## config.mk

```make
export PLATFORM = ihp-sg13g2
export DESIGN_NAME = pipe_mux_n
export DESIGN_NICKNAME = d
export VERILOG_FILES = /design/src/rtl/pipe_mux_n.sv
export SDC_FILE = /design/constraint.sdc
export NUM_CORES = 1
export LEC_CHECK = 0
export BUFFER_PORTS_ARGS = -buffer_cell sg13g2_buf_2
export CAP_MARGIN = 20
export CORE_ASPECT_RATIO = 1.4
export CORE_UTILIZATION = 40
export DETAILED_ROUTE_END_ITERATION = 6
export PLACE_DENSITY = 0.82
export SYNTH_ARGS = -nofsm -noshare
export SYNTH_HDL_FRONTEND = slang
export SYNTH_SLANG_ARGS = --single-unit
```

## constraint.sdc

```tcl
create_clock -name clk -period 0.9 [get_ports clk]
set_input_delay 0.135 -clock clk [delete_from_list [all_inputs] [get_ports clk]]
set_output_delay 0.135 -clock clk [all_outputs]
set_load 0.01 [all_outputs]
```

## src/rtl/pipe_mux_n.sv

```systemverilog
// pipe_mux_n: N-way WIDTH-bit select mux feeding a STAGES-deep register pipeline with valid, stall and flush.
// Defining PIPE_MUX_SELERR_EN adds a sticky sel_err flag for out-of-range selects.
module pipe_mux_n #(
    parameter int WIDTH  = 32,
    parameter int NUM_IN = 4,
    parameter int STAGES = 1,
    localparam int SEL_W = (NUM_IN > 1) ? $clog2(NUM_IN) : 1
) (
    input  logic                    clk,
    input  logic                    rst_n,
    input  logic [NUM_IN*WIDTH-1:0] in_data,
    input  logic [SEL_W-1:0]        sel,
    input  logic                    in_valid,
    input  logic                    stall,
    input  logic                    flush,
    output logic [WIDTH-1:0]        out,
`ifdef PIPE_MUX_SELERR_EN
    output logic                    out_valid,
    output logic                    sel_err
`else
    output logic                    out_valid
`endif
);

    // The word table is padded to a power of two so any sel value indexes it; unused slots read as zero.
    localparam int NUM_PAD = 32'd1 << SEL_W;

    logic [WIDTH-1:0] in_word_s [NUM_PAD];
    logic [WIDTH-1:0] mux_s;
    logic [WIDTH-1:0] data_r    [STAGES];
    logic             valid_r   [STAGES];

    for (genvar i = 0; i < NUM_PAD; i++) begin : g_word
        if (i < NUM_IN) begin : g_live
            assign in_word_s[i] = in_data[i*WIDTH +: WIDTH];
        end else begin : g_pad
            assign in_word_s[i] = '0;
        end
    end

    assign mux_s = in_word_s[sel];

    // Pipeline registers: reset, then flush, then stall, then advance; bubbles always carry zero data.
    always_ff @(posedge clk) begin
        if (!rst_n) begin
            for (int k = 0; k < STAGES; k++) begin
                data_r[k]  <= '0;
                valid_r[k] <= 1'b0;
            end
        end else if (flush) begin
            for (int k = 0; k < STAGES; k++) begin
                data_r[k]  <= '0;
                valid_r[k] <= 1'b0;
            end
        end else if (stall) begin
            for (int k = 0; k < STAGES; k++) begin
                data_r[k]  <= data_r[k];
                valid_r[k] <= valid_r[k];
            end
        end else begin
            data_r[0]  <= in_valid ? mux_s : '0;
            valid_r[0] <= in_valid;
            for (int k = 1; k < STAGES; k++) begin
                data_r[k]  <= data_r[k-1];
                valid_r[k] <= valid_r[k-1];
            end
        end
    end

    assign out       = data_r[STAGES-1];
    assign out_valid = valid_r[STAGES-1];

`ifdef PIPE_MUX_SELERR_EN
    localparam logic [SEL_W:0] NUM_IN_L = (SEL_W+1)'(NUM_IN);

    logic sel_oor_s;
    logic sel_err_r;

    assign sel_oor_s = ({1'b0, sel} >= NUM_IN_L);

    // Sticky flag: set only by an accepted out-of-range sample, cleared only by reset.
    always_ff @(posedge clk) begin
        if (!rst_n) begin
            sel_err_r <= 1'b0;
        end else if (!stall && !flush && in_valid && sel_oor_s) begin
            sel_err_r <= 1'b1;
        end else begin
            sel_err_r <= sel_err_r;
        end
    end

    assign sel_err = sel_err_r;
`endif

endmodule

```

# Word level (Yosys, flattened, before mapping)
# Memory sizes are Yosys's and may differ from the RTL's.
# Index checks and enable logic that the tools add are counted.
# word_totals
mem_count	2
ff_bits	0
inputBits	135
mem_bits_rw	33
latch_bits	0
mem_bits_ro	0
# memory_table
memory	depth	width	read_ports	rd_ports_with_merged_regs	wr	line	rtl
data_r	1	32	1	0	1	30	logic [WIDTH-1:0] data_r [STAGES];
valid_r	1	1	1	0	1	31	logic valid_r [STAGES];
# op_classes
order_cmp	1
multipliers	0
shifts	0
bitwise	1
muxes	28
n_eq_ne	0
div_mod_pow	0
n_reduce_logical	6
add_sub_neg	0
# op_table
cell	count
2-to-1 mux 32 bit	6
OR reduction 32 bit	3
binary-select mux 32 bit (select 2 bit)	1
2-to-1 mux 1 bit	21
>= comparator 3 bit (second input constant)	1
inverter 2 -> 3 bit	1
OR reduction 1 bit	3

# Longest topological paths before layout
# depth
ltp_word	7
ltp_mapped	5
mapped_depth_nobuf	3

# Worst setup path before layout
# Ideal clock, no wire load.
# synth_path
path_type	input -> register
from	in sel[0]
to	mem data_r[0][0]
slack_ps	39
t_required_ps	781
setup_time_ps	119
t_arrival_ps	742
path_stages	4
path_cell_list	buf_4 buf_4 mux4_1 a21o_1
# synth_via
elab_chain_cells	6
# synth_rtl
item	line	rtl
from (decl)	12	input logic [SEL_W-1:0] sel,
inverter 2 -> 3 bit (implied by the code)	41	assign mux_s = in_word_s[sel];
binary-select mux 32 bit (select 2 bit)	41	
2-to-1 mux 32 bit (implied by the code) (2 in series)	41	
2-to-1 mux 32 bit	61	data_r[0] <= in_valid ? mux_s : '0;
2-to-1 mux 32 bit (no source line)	--	
to (decl)	30	
# No other way between the ends. The select of a mux whose other input is x is not followed.

# Worst setup path after layout
# layout_path
from	mem data_r[0][27]
to	out out[27]
# layout_via
elab_chain_cells	1
# layout_rtl
item	line	rtl
memory read (1 x 32 bit)	--	
to (decl)	16	output logic [WIDTH-1:0] out,
# No other way between the ends.

==> flow_summary.toml <==
[outcome]
status = "complete, no violations"

[worst_setup_path]
path_class = "reg2out"
worstPathBufferInverterCount = 1
worstPathCellList = "buf_2"
critPathCaptureType = "primary output"
rr_startpoint = "data_r[0][31]"
critical_path_required_ps = 760
critical_path_origin = "data_r[0][27]"
timing.critical_path.fanout_max = 2
worst_path_largest_cell_delay_ps = 200
worst_path_max_delay_cell = "dfrbpq_1"
worstPathArrival_ps = 530
worstSetupStartpointType = "flip-flop"
timing.critical_path.max_delay_family = "flip-flops"

[grt]
largest_net_degree_at_the_start_of_global_routing = 9
vias_in_the_first_global_route = 2241
globalRouteTotalUtil_pct = 8.802
grt_pass1_wl_um = 16790
grt_antenna_before_repair = 0
global_route.overflow_total = 0

[routing]
dr_total_vias = 2071
drt_pre_antenna_iters = 4
drt_iter0_markers = 145
routed_wirelength_um = 11430
wl_metal2_um = 6946
metal3WireLength_um = 4322
drtAntennaViolNets = 0
post_detailed_route_drc_marker_count = 0
vias_per_std_cell = 5.039
dr_wl_metal4_um = 162
routedWlPerCell_um = 27.81

[synthesis]
synth_cells = 183
ys_ff_latch = 33
yosysSeqAreaShare_pct = 41.29
synth.area.mux_share_pct = 31.14
synth.yosys.warnings = 1
dominant_combinational_cell_family_by_area_after_synthesis = "multiplexers"
yosys.cell_types.count = 14
syn-cell-area_mm2 = 0.003915
synth-simple-area-share_pct = 6.812
post_synth_xor_area_fraction_pct = 0
synth.avg_cell_area_um2 = 21.40
synth-compound-area-share_pct = 10.70

[cells_and_area]
final-instance-count-excl-fill = 411
share_of_layout_cells_above_drive_strength_1_pct = 48.42
area_growth_pct = 54.40
nNetsFinal = 541
finalInstanceArea_mm2 = 0.006046
diodes = 0

[sta]
fin_setup_tns_ps = 0
tightest_slew_ps = 122.4
timing.slew.headroom_pct = 95.12
drv_fanout = 0
fin_skew_ps = 0
post-route-period-util_pct = 73.33
finalSetupViolCount = 0
timing.fmax_mhz = 1515
period_needed_ps = 660.0
finalHoldViolCount = 0
unrepaired_setup_endpoints_after_global_routing = "false"
report.final.slew_viol_count = 0

[place]
gpl.final_weighted_congestion = 0.5910
place.detailed.instances = 395
dp_hpwl_um = 9865
buffer_ports.inserted = 167
post_dp_cell_area_mm2 = 0.005877

[die]
num_io_pins = 168
placement_rows = 30
die_area_mm2 = 0.01804
taps = 0
initial_core_util_pct = 41.58
dieWidth_um = 118.6
floorplan.die.height_um = 152.1
core_region_area_mm2 = 0.009417

[clock_tree]
post_cts_resize_count = 0
clock_sinks = 33
insertion_delay_ps = 230
cts-root-buf = "buf_4"
cts.repair_timing.setup_buffer_count = 0
clock_tree_from_tritoncts = "built"
cts.reportedPaths.clkPinSlew_ps = 40
tritoncts.num_buffers = 9
clock_tree.htree_level_count = 3
cts.path.max_buffers = 2
cts_hold_buffers = 0

[power]
static-leakage-power_uw = 0.2565
power_per_cell_area_mw_per_mm2 = 562.5
vdd_ir_drop_max_mv = 8.494
finalPower_uw = 3400

[worst_hold_path]
hold_start = "stall"
timing.hold.worst.class = "in2reg"

[job]
maxCapViolations = 0
[registers in the layout (all words and copies together) (netlist names)]
signal / count
data_r: 32
valid_r: 1
[path summary, 6_finish.rpt]
path,slack [ps],cells after the start,end
setup / recovery,240,1,out[27]
hold / removal,240,4,data_r[0][23]
setup reg to reg,380,3,data_r[0][31]
hold reg to reg,310,1,valid_r[0]
[cells in the mapped netlist]
cell type  count  area, um^2
nor2_1        32       232.2
buf_1          7       50.80
inv_4          1       10.89
buf_2          1       9.072
buf_8          3       70.76
a21o_1        33       419.1
nor4_2         1       21.77
mux4_1        32        1219
inv_1         33       179.6
inv_2          1       7.258
tiehi          1       7.258
buf_4          4       58.06
dfrbpq_1      33        1617
nand3b_1       1       12.70
[layout make-up]
class / instances / area (um^2)
fillers: 473 / 3371
repair buffers: 195 / 1918
multi-input cells: 99 / 1905
flip-flops and latches: 33 / 1617
tie cells: 33 / 239.5
inverters: 35 / 197.8
clock buffers: 9 / 130.6
clock inverters: 7 / 38.10
[per-stage QoR]
step           utilization (%)  setup WS [ps]  hold slack (ps)
6_report                 64.20          240.0            241.2
5_1_grt                  64.20          201.2            227.0
4_1_cts                  64.20          234.4            233.6
3_5_place_dp             62.41          12.82            307.3
3_3_place_gp             62.41          25.94            300.7
2_1_floorplan                -          39.33            309.0
[layer usage]
metal	share of wire (%)	GRT usage, %
Metal3	38	11.43
Metal2	61	25.30
Metal4	1.4	0.07698
Metal5	0	0
[layout by cell type, fill, tap and decap left out, drive strengths merged]
cell type	count
nor2	32
inv	42
buf	204
tiehi	33
nand3b	1
dfrbpq	33
mux4	32
nor4	1
a21o	33
[report_power, final]
part / switching [uW] / internal (uW)
Clock: 383 / 389
Sequential: 10.1 / 2020
Combinational: 203 / 391
[cells by family after synthesis]
| kind of cell | count (synthesis) |
|---|---|
| compound gates | 33 |
| other cells | 1 |
| flops | 33 |
| buf+inv | 50 |
| mux | 32 |
| simple gates | 34 |
Power figures use the tool's default switching activity.
